$ cat src/rtl/fb_bram_arbiter.sv
// rtl/fb_bram_arbiter.sv - frame-buffer BRAM arbiter, TX reads over queued capture writes
// Reads always win the port; writes wait in a 16-entry FIFO and drain on idle read slots.
module fb_bram_arbiter #(
  parameter int ADDR_W  = 14,
  parameter int DATA_W  = 8,
  parameter int FIFO_AW = 4
) (
  input  logic                CLK,
  input  logic                RESET,
  input  logic                RD_REQ,
  input  logic [ADDR_W-1:0]   RD_ADDR,
  output logic [DATA_W-1:0]   RD_DATA,
  output logic                RD_VALID,
  input  logic                WR_REQ,
  input  logic [ADDR_W-1:0]   WR_ADDR,
  input  logic [DATA_W-1:0]   WR_DATA,
  output logic                WR_READY,
  output logic [ADDR_W-1:0]   BRAM_ADDR,
  output logic [DATA_W-1:0]   BRAM_DIN,
  output logic                BRAM_WE,
  input  logic [DATA_W-1:0]   BRAM_DOUT,
  output logic [FIFO_AW:0]    FIFO_LEVEL,
  output logic                OVERFLOW
);

  localparam int DEPTH = 1 << FIFO_AW;
  localparam logic [FIFO_AW:0] FULL_CNT = {1'b1, {FIFO_AW{1'b0}}};

  // Bit 1 of the encoding is the BRAM write enable, so BRAM_WE is a plain flop output.
  typedef enum logic [1:0] {
    GNT_NONE = 2'b00,
    GNT_RD   = 2'b01,
    GNT_WR   = 2'b10
  } gnt_t;

  gnt_t gnt_q, gnt_d;

  logic [ADDR_W+DATA_W-1:0] fifo_mem [DEPTH];
  logic [FIFO_AW-1:0]       wr_ptr, rd_ptr;
  logic [FIFO_AW:0]         count;
  logic                     fifo_full, fifo_empty;
  logic                     push, pop;
  logic [ADDR_W-1:0]        head_addr;
  logic [DATA_W-1:0]        head_data;
  logic [1:0]               rd_sr;

  assign fifo_full  = (count == FULL_CNT);
  assign fifo_empty = (count == '0);
  assign WR_READY   = ~fifo_full;
  assign FIFO_LEVEL = count;
  assign BRAM_WE    = gnt_q[1];
  assign {head_addr, head_data} = fifo_mem[rd_ptr];

  always_comb begin
    gnt_d = GNT_NONE;
    if (RD_REQ) begin
      gnt_d = GNT_RD;
    end else if (!fifo_empty) begin
      gnt_d = GNT_WR;
    end
  end

  assign push = WR_REQ & ~fifo_full;
  assign pop  = (gnt_d == GNT_WR);

  always_ff @(posedge CLK) begin
    if (RESET) begin
      gnt_q     <= GNT_NONE;
      BRAM_ADDR <= '0;
      BRAM_DIN  <= '0;
    end else begin
      gnt_q <= gnt_d;
      case (gnt_d)
        GNT_RD: BRAM_ADDR <= RD_ADDR;
        GNT_WR: begin
          BRAM_ADDR <= head_addr;
          BRAM_DIN  <= head_data;
        end
        default: ;
      endcase
    end
  end

  // Two stages cover the address edge and the BRAM's own output register.
  always_ff @(posedge CLK) begin
    if (RESET) begin
      rd_sr    <= '0;
      RD_VALID <= 1'b0;
      RD_DATA  <= '0;
    end else begin
      rd_sr    <= {rd_sr[0], RD_REQ};
      RD_VALID <= rd_sr[1];
      if (rd_sr[1]) begin
        RD_DATA <= BRAM_DOUT;
      end
    end
  end

  always_ff @(posedge CLK) begin
    if (push) begin
      fifo_mem[wr_ptr] <= {WR_ADDR, WR_DATA};
    end
  end

  always_ff @(posedge CLK) begin
    if (RESET) begin
      wr_ptr   <= '0;
      rd_ptr   <= '0;
      count    <= '0;
      OVERFLOW <= 1'b0;
    end else begin
      if (push) begin
        wr_ptr <= wr_ptr + 1'b1;
      end
      if (pop) begin
        rd_ptr <= rd_ptr + 1'b1;
      end
      case ({push, pop})
        2'b10:   count <= count + 1'b1;
        2'b01:   count <= count - 1'b1;
        default: ;
      endcase
      if (WR_REQ && fifo_full) begin
        OVERFLOW <= 1'b1;
      end
    end
  end

endmodule

$ cat config.mk
export PLATFORM = asap7
export DESIGN_NAME = fb_bram_arbiter
export DESIGN_NICKNAME = d
export VERILOG_FILES = /design/src/rtl/fb_bram_arbiter.sv
export SDC_FILE = /design/constraint.sdc
export NUM_CORES = 1
export LEC_CHECK = 0
export BUFFER_PORTS_ARGS = -buffer_cell BUFx2_ASAP7_75t_R
export CORE_ASPECT_RATIO = 0.6
export CORE_UTILIZATION = 65
export CORNER = BC
export CTS_CLUSTER_SIZE = 20
export DETAILED_ROUTE_END_ITERATION = 16
export PLACE_DENSITY = 0.93
export REMOVE_ABC_BUFFERS = 1
export SLEW_MARGIN = 20
export SYNTH_ARGS = -nofsm -noshare
export SYNTH_HDL_FRONTEND = slang
export SYNTH_SLANG_ARGS = --single-unit
$ cat constraint.sdc
# times in ps, capacitances in fF
create_clock -name CLK -period 440 [get_ports CLK]
set_input_delay 44 -clock CLK [delete_from_list [all_inputs] [get_ports CLK]]
set_output_delay 44 -clock CLK [all_outputs]
set_load 1 [all_outputs]
==> results.yml, run 1 <==
placed_design:
  portBuffers: 86
  placed_area_um2: 272.7
  dp_hpwl_mm: 3.276
  place_congestion: 0.5641
cts:
  cts_resized: 0
  ctsHoldBuffers: 22
  cts.sink_count: 404
  clk_latency_ps: 74
  cts-root-buf: "BUFx8"
  cts_tree: "built"
  cts_buffers: 24
  htree_levels: 1
  postCtsSetupRepairBufs: 0
  clkTransAtPathRegs_ps: 13
  clock_path_buffers: 3
power_and_ir_drop:
  power_density_nw_per_um2: 16270
  irDropWorstVdd_uv: 6176
  p_leak_uw: 0.1830
cells_and_area:
  stdcell_area_um2: 283.1
  fin_nets: 2193
  syn2layout_area_growth_pct: 2.769
  antennaDiodeCount: 0
  final_util_pct: 68.18
  drive_gt1_share_pct: 29.73
sta:
  hold_violations: 0
  final-setup-viol-count: 0
  slew_violations: 0
  finClkSkew_ps: 8.048
  tightestPinTransition_ps: 197.1
  whs_ps: 0.3868
  rsz0062_at_grt: "false"
  relSlewSlack_pct: 38.41
  fin_crit_ps: 298.6
  fmax_ghz: 3.348
  period_share_pct: 67.87
grt:
  grt_pass1_wl_mm: 8.785
  grt_pass1_vias: 16750
  grt_max_degree: 76
  globalRouteOverflowTotal: 0
  grtUsageTotal_pct: 13.01
critical_path:
  path_max_fanout: 44
  cp.required_ps: 504
  cp-end-kind: "flop"
  crit_type: "reg -> reg"
  worstPathArrival_ps: 363
  critPathLaunchType: "flop"
routing:
  wl_per_cell_um: 2.469
  drt_iter0_drc: 525
  final_antenna_net_count: 0
  drc: 0
  viasPerCell: 8.152
  drtPass1Iterations: 4
  route.vias.total: 18740
  wl_mm: 5.676
logic_synthesis:
  syn_inst: 2166
  yosys_warnings: 1
  synth_cell_types: 32
  ys_async_sr_fraction_pct: 0
  syn_area_um2: 275.4
  ys_seq_elements: 404
  ys.flop_type: "DFFHQNx1"
  synth_area_per_cell_um2: 0.1272
  synth-seq-area-share_pct: 42.77
die:
  coreArea_um2: 415.2
  start_util_pct: 66.34
  die_y_um: 17.95
  die_area_um2: 512.8
  ios: 87
  row_count: 58
  die_w_um: 28.58
hold_path:
  hold_path_class: "in -> reg"
status:
  status: "finished clean"
flow_run:
  maxCapViolations: 0
## cells in the mapped netlist (2+ instances only)
cell        n  area [µm²]
AND2x2     15       1.312
AND3x1     45       3.937
AND4x1      9      0.9185
AND5x2      5       1.458
AO21x1    163       14.26
AO21x2    107       10.92
AO221x1    12       1.750
AOI211x1    2      0.3499
AOI21x1     2      0.2333
BUFx12f     2      0.5249
BUFx2     129       9.404
BUFx3      36       3.149
BUFx6f     21       3.062
DFFHQNx1  404       117.8
FAx1        2      0.4082
INVx1     249       10.89
NAND2x1   278       24.32
NOR2x1    245       21.43
OA211x2   187       21.81
OA21x2    120       12.25
OA31x2     21       4.593
OAI21x1     5      0.5832
OR2x2       3      0.2624
OR3x1      85       7.436
OR4x1       7      0.7144
OR5x1       3      0.3499
XNOR2x2     4      0.6415
## cell families after synthesis
group                      after synthesis  synth area share (%)
AOI/OAI and AO/OA                      621                 24.35
xor gates and xnor gates                 5                0.2911
adders and majority gates                2                0.1482
buffers and inverters                  438                 9.835
DFF                                    404                 42.77
and+or+nand+nor                        696                 22.60
## flip-flops by register name, summed over array words and instances (netlist names), named ones only
name / cells
FIFO_LEVEL: 5
RD_VALID: 1
BRAM_ADDR: 14
fifo_mem: 352
rd_sr: 1
RD_DATA: 8
gnt_q: 2
OVERFLOW: 1
wr_ptr: 4
rd_ptr: 4
BRAM_DIN: 8
## layout make-up
| class | count | area, µm² |
|---|---|---|
| fill | 1931 | 132.1 |
| clock inverter | 2 | 0.5978 |
| tap | 146 | 4.257 |
| inverter | 250 | 10.95 |
| sequential | 404 | 117.8 |
| clock buffer | 34 | 7.990 |
| multi-input combinational | 1324 | 130.5 |
| timing repair buffer | 139 | 10.89 |
## power breakdown
part	switching (µW)	total, µW	internal, µW
Sequential	230	2090	1860
Combinational	688	1510	825
Clock	496	1000	508
Total	1410	4610	3190
## per-layer routing
| layer | global-route usage [%] | wire length (µm) | share of wire, % |
|---|---|---|---|
| M2 | 33.10 | 2050 | 36 |
| M3 | 25.92 | 2673 | 47 |
| M4 | 2.870 | 855 | 15 |
| M5 | 1.471 | 96 | 1.7 |
| M6 | 0 | 1 | 0.018 |
| M7 | 0 | 0 | 0 |
## path summary, 6_finish.rpt
path	startpoint	end	slack (ps)	cells past startpoint
min	RESET	rd_sr[1]	0.4	2
max	FIFO_LEVEL[3]	fifo_mem[4][11]	141	5
min reg2reg	gnt_q[0]	rd_sr[1]	34	1
max reg2reg	FIFO_LEVEL[3]	fifo_mem[4][11]	141	5
## worst max-delay path, stage by stage, from the launching register on
cell	delay [ps]
DFFHQNx1	47
AND4x1	45
AOI21x1	37
AND5x2	90
NAND2x1	33
OAI21x1	12
## through the flow
step           TNS [ps]  worst slack, ps  std cells  power, µW
4_1_cts               0            147.2       2296       4590
5_1_grt               0            132.2       2299       4708
3_5_place_dp          0            144.1       2238       3619
2_1_floorplan    -11638           -544.5       1978       3446
3_3_place_gp          0            147.6       2238       3591
6_report              0            141.4       2299       4606
## layout by cell type (no fill, tap or decap), types with 22 or more instances in the layout
master      n
BUFx2     121
AO21x2    107
OR3x1      85
OA21x2    120
AND3x1     45
DFFHQNx1  403
INVx1     249
AO21x1    163
BUFx3      22
NOR2x1    245
OA211x2   187
NAND2x1   278
Note: power is estimated with default switching activity, not from simulation.
==> inputs of run 2 (changes only) <==
--- a/config.mk
+++ b/config.mk
@@ -7,11 +7,11 @@
 export LEC_CHECK = 0
 export BUFFER_PORTS_ARGS = -buffer_cell BUFx2_ASAP7_75t_R
 export CORE_ASPECT_RATIO = 0.6
-export CORE_UTILIZATION = 65
+export CORE_UTILIZATION = 56
 export CORNER = BC
 export CTS_CLUSTER_SIZE = 20
 export DETAILED_ROUTE_END_ITERATION = 16
-export PLACE_DENSITY = 0.93
+export PLACE_DENSITY = 0.86
 export REMOVE_ABC_BUFFERS = 1
 export SLEW_MARGIN = 20
 export SYNTH_ARGS = -nofsm -noshare
==> constraint.sdc (replaced) <==
# times in ps, capacitances in fF
create_clock -name CLK -period 241 [get_ports CLK]
set_input_delay 24.1 -clock CLK [delete_from_list [all_inputs] [get_ports CLK]]
set_output_delay 24.1 -clock CLK [all_outputs]
set_load 1 [all_outputs]
==> run 2 against run 1 <==
The flow now finishes with violations (negative setup slack). Global-route usage down 1.3 points. Die area up 15%. First-iteration DRC count up 8.6%. Setup slack worse by 160 ps. Critical path depth unchanged. Cell area up 4.9%. Hold slack better by 2.4 ps. Final cell count up 6.7%. Power up 86%. Critical path type unchanged. Largest power group unchanged. Highest routed layer is now M5.
==> results.yml, run 2 (synthesized netlist as in run 1, its figures left out) <==
status:
  status: "finished with violations"
  violations: "negative setup slack"
cells_and_area:
  final_common_cell: "DFFHQNx1"
  largest_register_ffs: 352
  final_util_pct: 61.10
  syn2layout_area_growth_pct: 7.792
  drive_gt1_share_pct: 34.29
  antennaDiodeCount: 0
  stdcell_area_um2: 296.9
  top_register: "fifo_mem"
  fin_nets: 2336
  top_regs: "fifo_mem (352), BRAM_ADDR (14)"
  final_cell_mix: "403 x DFFHQNx1, 274 x NAND2x1, 249 x INVx1"
placed_design:
  place_congestion: 0.5592
  placed_area_um2: 280.4
  portBuffers: 86
  dp_hpwl_mm: 3.599
critical_path:
  critPathLaunchType: "flop"
  critPathMaxStageDelay_ps: 56
  crit_chain: "BUFx24, OA211x2, OR3x1, AND3x1, OA31x2"
  worstPathArrival_ps: 322
  crit_type: "reg -> reg"
  cp-end-kind: "flop"
  path_max_fanout: 93
  slowest_stage: "DFFHQNx3"
  cp.required_ps: 307
power_and_ir_drop:
  irDropWorstVdd_uv: 10560
  power_density_nw_per_um2: 28810
  p_leak_uw: 0.1970
  power.total_uw: 8555
routing:
  route.vias.total: 19170
  wl_per_cell_um: 2.352
  drt_iter0_drc: 570
  viasPerCell: 7.815
  drtPass1Iterations: 6
  wl_mm: 5.769
  drc: 0
  final_antenna_net_count: 0
cts:
  clock_path_buffers: 3
  postCtsSetupRepairBufs: 0
  cts_tree: "built"
  clkTransAtPathRegs_ps: 14
  cts_buffers: 24
  clk_latency_ps: 73
  cts-root-buf: "BUFx8"
  cts.sink_count: 404
  htree_levels: 1
grt:
  globalRouteOverflowTotal: 0
  grt_pass1_vias: 17330
  grt_pass1_wl_mm: 8.963
  grtUsageTotal_pct: 11.68
  grt_max_degree: 94
sta:
  hold_violations: 0
  final-setup-viol-count: 4
  finClkSkew_ps: 7.549
  relSlewSlack_pct: 43.36
  rsz0062_at_grt: "true"
  tightestPinTransition_ps: 181.2
  fin_crit_ps: 255.9
  period_share_pct: 106.2
  whs_ps: 2.827
  fmax_ghz: 3.908
  slew_violations: 0
  worst_slack_ps: -14.92
die:
  die_y_um: 19.18
  ios: 87
  row_count: 63
  coreArea_um2: 485.9
  die_area_um2: 587.5
  start_util_pct: 56.69
  die_w_um: 30.63
hold_path:
  hold_path_class: "in -> reg"
flow_run:
  maxCapViolations: 0
[run 2: cell types whose count changed in the layout (fill, tap and decap cells not counted)]
cell | before | now
AND4x1 | 9 | 8
AND4x2 | 0 | 1
BUFx16f | 21 | 22
BUFx2 | 121 | 200
BUFx24 | 0 | 1
BUFx3 | 22 | 58
BUFx6f | 6 | 32
INVx13 | 1 | 0
NAND2x1 | 278 | 274
NAND2x2 | 0 | 4
[run 2: final timing paths]
path | start | endpoint | slack, ps | cells past startpoint
setup reg to reg | flop | BRAM_ADDR[7] | -15 | 5
hold / removal | WR_DATA[7] | fifo_mem[8][7] | 3 | 4
hold reg to reg | gnt_q[0] | rd_sr[1] | 34 | 1
setup / recovery | flop | BRAM_ADDR[7] | -15 | 5
[run 2: layer usage]
layer | global-route usage [%] | wire (µm) | vias up
M7 | 0 | 0 | -
M6 | 0 | 0 | 0
M5 | 1.516 | 123 | 0
M4 | 1.905 | 797 | 130
M3 | 23.21 | 2675 | 1340
M2 | 30.18 | 2173 | 10350
M1 | - | - | 7351
[run 2: power breakdown]
part | internal, µW | switching (µW) | total (µW)
Clock | 949 | 891 | 1840
Sequential | 3390 | 379 | 3770
Combinational | 1630 | 1320 | 2940
[run 2: per-stage QoR]
step | setup TNS, ps | worst slack [ps] | cells
global placement | -1.999 | -1.999 | 2313
floorplan | -29376 | -743.5 | 1978
finish | -51.30 | -14.92 | 2453
CTS | 0 | 1.720 | 2453
detailed placement | -2.500 | -2.500 | 2313
global route | -2.020 | -2.020 | 2453
[run 2: area by class of cell]
type	instances	area, µm²
clock buffers	34	8.238
clock inverters	1	0.3791
fillers	2324	189.0
inverters	250	10.95
multi-input cells	1324	130.8
flip-flops and latches	404	117.8
well taps	158	4.607
repair buffers	282	24.10
[run 2: worst max-delay path: cells and delay by family (launching register included)]
family | cells | cell delay [ps]
flip-flops | 1 | 56
buffers and inverters | 1 | 27
AND/OR/NAND/NOR | 2 | 37
AO/OA/AOI/OAI | 2 | 71
[run 2: repair_timing]
item / 4_1_cts / 5_1_grt
setup endpoints to repair: 0 / 7
hold endpoints to repair: 377 / 0
hold buffers: 105 / 0
resized for setup: 0 / 5
==> inputs of run 3 (changes only) <==
--- a/config.mk
+++ b/config.mk
@@ -7,12 +7,13 @@
 export LEC_CHECK = 0
 export BUFFER_PORTS_ARGS = -buffer_cell BUFx2_ASAP7_75t_R
 export CORE_ASPECT_RATIO = 0.6
-export CORE_UTILIZATION = 56
+export CORE_UTILIZATION = 62
 export CORNER = BC
 export CTS_CLUSTER_SIZE = 20
 export DETAILED_ROUTE_END_ITERATION = 16
-export PLACE_DENSITY = 0.86
+export PLACE_DENSITY = 0.9
 export REMOVE_ABC_BUFFERS = 1
+export SKIP_CTS_REPAIR_TIMING = 1
 export SLEW_MARGIN = 20
 export SYNTH_ARGS = -nofsm -noshare
 export SYNTH_HDL_FRONTEND = slang
==> constraint.sdc (replaced) <==
# times in ps, capacitances in fF
create_clock -name CLK -period 271 [get_ports CLK]
set_input_delay 27.1 -clock CLK [delete_from_list [all_inputs] [get_ports CLK]]
set_output_delay 27.1 -clock CLK [all_outputs]
set_load 1 [all_outputs]
==> run 3 against run 2 <==
The flow now finishes without violations. Die area fell by 8.9%. Combinational power shrank 13%. First-iteration DRC count fell by 6.3%. Via count is 0.28% lower. Final cell count down 0.94%. Core utilization up 5.7 points. Power fell by 12%. Cell area is 0.98% lower. Count of clock-buffer cells in the layout unchanged. Critical path type unchanged.
==> results.yml, run 3 (synthesized netlist as in run 1, its figures left out) <==
cts:
  clock_path_buffers: 3
  clk_latency_ps: 73
  cts_tree: "built"
  cts-root-buf: "BUFx8"
  cts_buffers: 24
  htree_levels: 1
  clkTransAtPathRegs_ps: 14
  cts.sink_count: 404
sta:
  hold_violations: 0
  fin_crit_ps: 256.4
  fmax_ghz: 3.900
  period_share_pct: 94.61
  final-setup-viol-count: 0
  rsz0062_at_grt: "false"
  tightestPinTransition_ps: 133.6
  relSlewSlack_pct: 58.24
  finClkSkew_ps: 8.582
  slew_violations: 0
  worst_slack_ps: 14.62
routing:
  drtPass1Iterations: 4
  wl_mm: 5.720
  wl_per_cell_um: 2.354
  viasPerCell: 7.867
  route.vias.total: 19120
  drt_iter0_drc: 534
  drc: 0
  final_antenna_net_count: 0
cells_and_area:
  final_cell_count_no_fill: 2430
  final_common_cell: "DFFHQNx1"
  fin_nets: 2320
  antennaDiodeCount: 0
  final_cell_mix: "403 x DFFHQNx1, 278 x NAND2x1, 249 x INVx1"
  largest_register_ffs: 352
  top_register: "fifo_mem"
  syn2layout_area_growth_pct: 6.733
  top_regs: "fifo_mem (352), BRAM_ADDR (14)"
  drive_gt1_share_pct: 33.61
hold_path:
  hold_path_class: "in -> reg"
power_and_ir_drop:
  power_density_nw_per_um2: 25740
  p_sw_uw: 2296
  clkPwrFrac_pct: 21.6
  comb_power_share_pct: 33.9
  irDropWorstVdd_uv: 13410
  seqPwrFrac_pct: 44.5
  internal_power_uw: 5272
  switching_share_pct: 30.34
  p_leak_uw: 0.1930
critical_path:
  crit_type: "reg -> reg"
  critPathLaunchType: "flop"
  path_max_fanout: 7
  worstPathArrival_ps: 323
  cp-end-kind: "flop"
  cp.required_ps: 337
grt:
  busiest_layer: "M2"
  grt_max_degree: 76
  grtUsageTotal_pct: 12.12
  grt_pass1_wl_mm: 8.629
  m3_usage_pct: 24.55
  grt_use_m2_pct: 30.45
  grt_pass1_vias: 16920
  use_m4_pct: 2.161
  globalRouteOverflowTotal: 0
placed_design:
  place_congestion: 0.5609
  dp_cells: 2284
  place_ws_ps: 11.89
  portBuffers: 86
  dp_hpwl_mm: 3.353
die:
  start_util_pct: 62.60
  coreArea_um2: 440.0
  die_y_um: 18.33
  die_w_um: 29.21
  die_area_um2: 535.4
  ios: 87
  row_count: 60
flow_run:
  maxCapViolations: 0
status:
  status: "finished clean"
-- run 3: cell types whose count changed in the layout (fill, tap and decap cells not counted), moves of 4 or more --
cell     before  now
NAND2x2       4    0
BUFx6f       32   24
BUFx2       200  206
NAND2x1     274  278
BUFx3        58   45
-- run 3: area by class of cell --
cell class	instances	area, µm²
Timing Repair Buffer	266	21.80
Multi-Input combinational cell	1324	130.5
Sequential cell	404	117.8
Inverter	250	10.95
Fill cell	2024	146.0
Clock inverter	1	0.2187
Clock buffer	34	8.238
Tap cell	151	4.403
-- run 3: power by group through the flow --
| stage | logic [µW] | clock network [µW] | registers, µW |
|---|---|---|---|
| floorplan | 1870 | 0 | 3510 |
| global placement | 2470 | 0 | 3430 |
| detailed placement | 2500 | 0 | 3440 |
| CTS | 2510 | 1630 | 3370 |
| global route | 2660 | 1690 | 3390 |
| finish | 2560 | 1640 | 3370 |
-- run 3: metal layers --
| metal | up-vias | wire length, µm |
|---|---|---|
| M7 | - | 0 |
| M6 | 0 | 0 |
| M5 | 2 | 118 |
| M4 | 129 | 790 |
| M3 | 1372 | 2750 |
| M2 | 10300 | 2059 |
| M1 | 7318 | - |
-- run 3: path summary, 6_finish.rpt --
kind / cells past startpoint / slack [ps] / from / endpoint
max reg2reg: 10 / 15 / FIFO_LEVEL[2] / FIFO_LEVEL[3]
min reg2reg: 1 / 33 / gnt_q[0] / rd_sr[1]
max: 10 / 15 / FIFO_LEVEL[2] / FIFO_LEVEL[3]
min: 4 / 0.1 / WR_DATA[3] / fifo_mem[6][3]
-- run 3: metrics by stage --
step           hold slack (ps)  util, %  power (µW)  area, µm²  TNS [ps]
3_3_place_gp             33.15    63.05        5897      277.4         0
3_5_place_dp             33.40    63.05        5939      277.4         0
6_report                0.1306    66.81        7568      294.0         0
2_1_floorplan            22.31        -        5376      259.3    -20981
5_1_grt                 0.9951    66.81        7747      294.0         0
4_1_cts                 -27.75    64.97        7515      285.9         0
-- run 3: worst max-delay path, stage by stage, from the launching register on --
cell	delay [ps]
DFFHQNx1	45
AND4x1	37
AO21x2	28
AND2x2	22
FAx1	20
INVx1	17
FAx1	20
INVx1	9
OR3x1	16
AND4x1	23
AO21x1	12
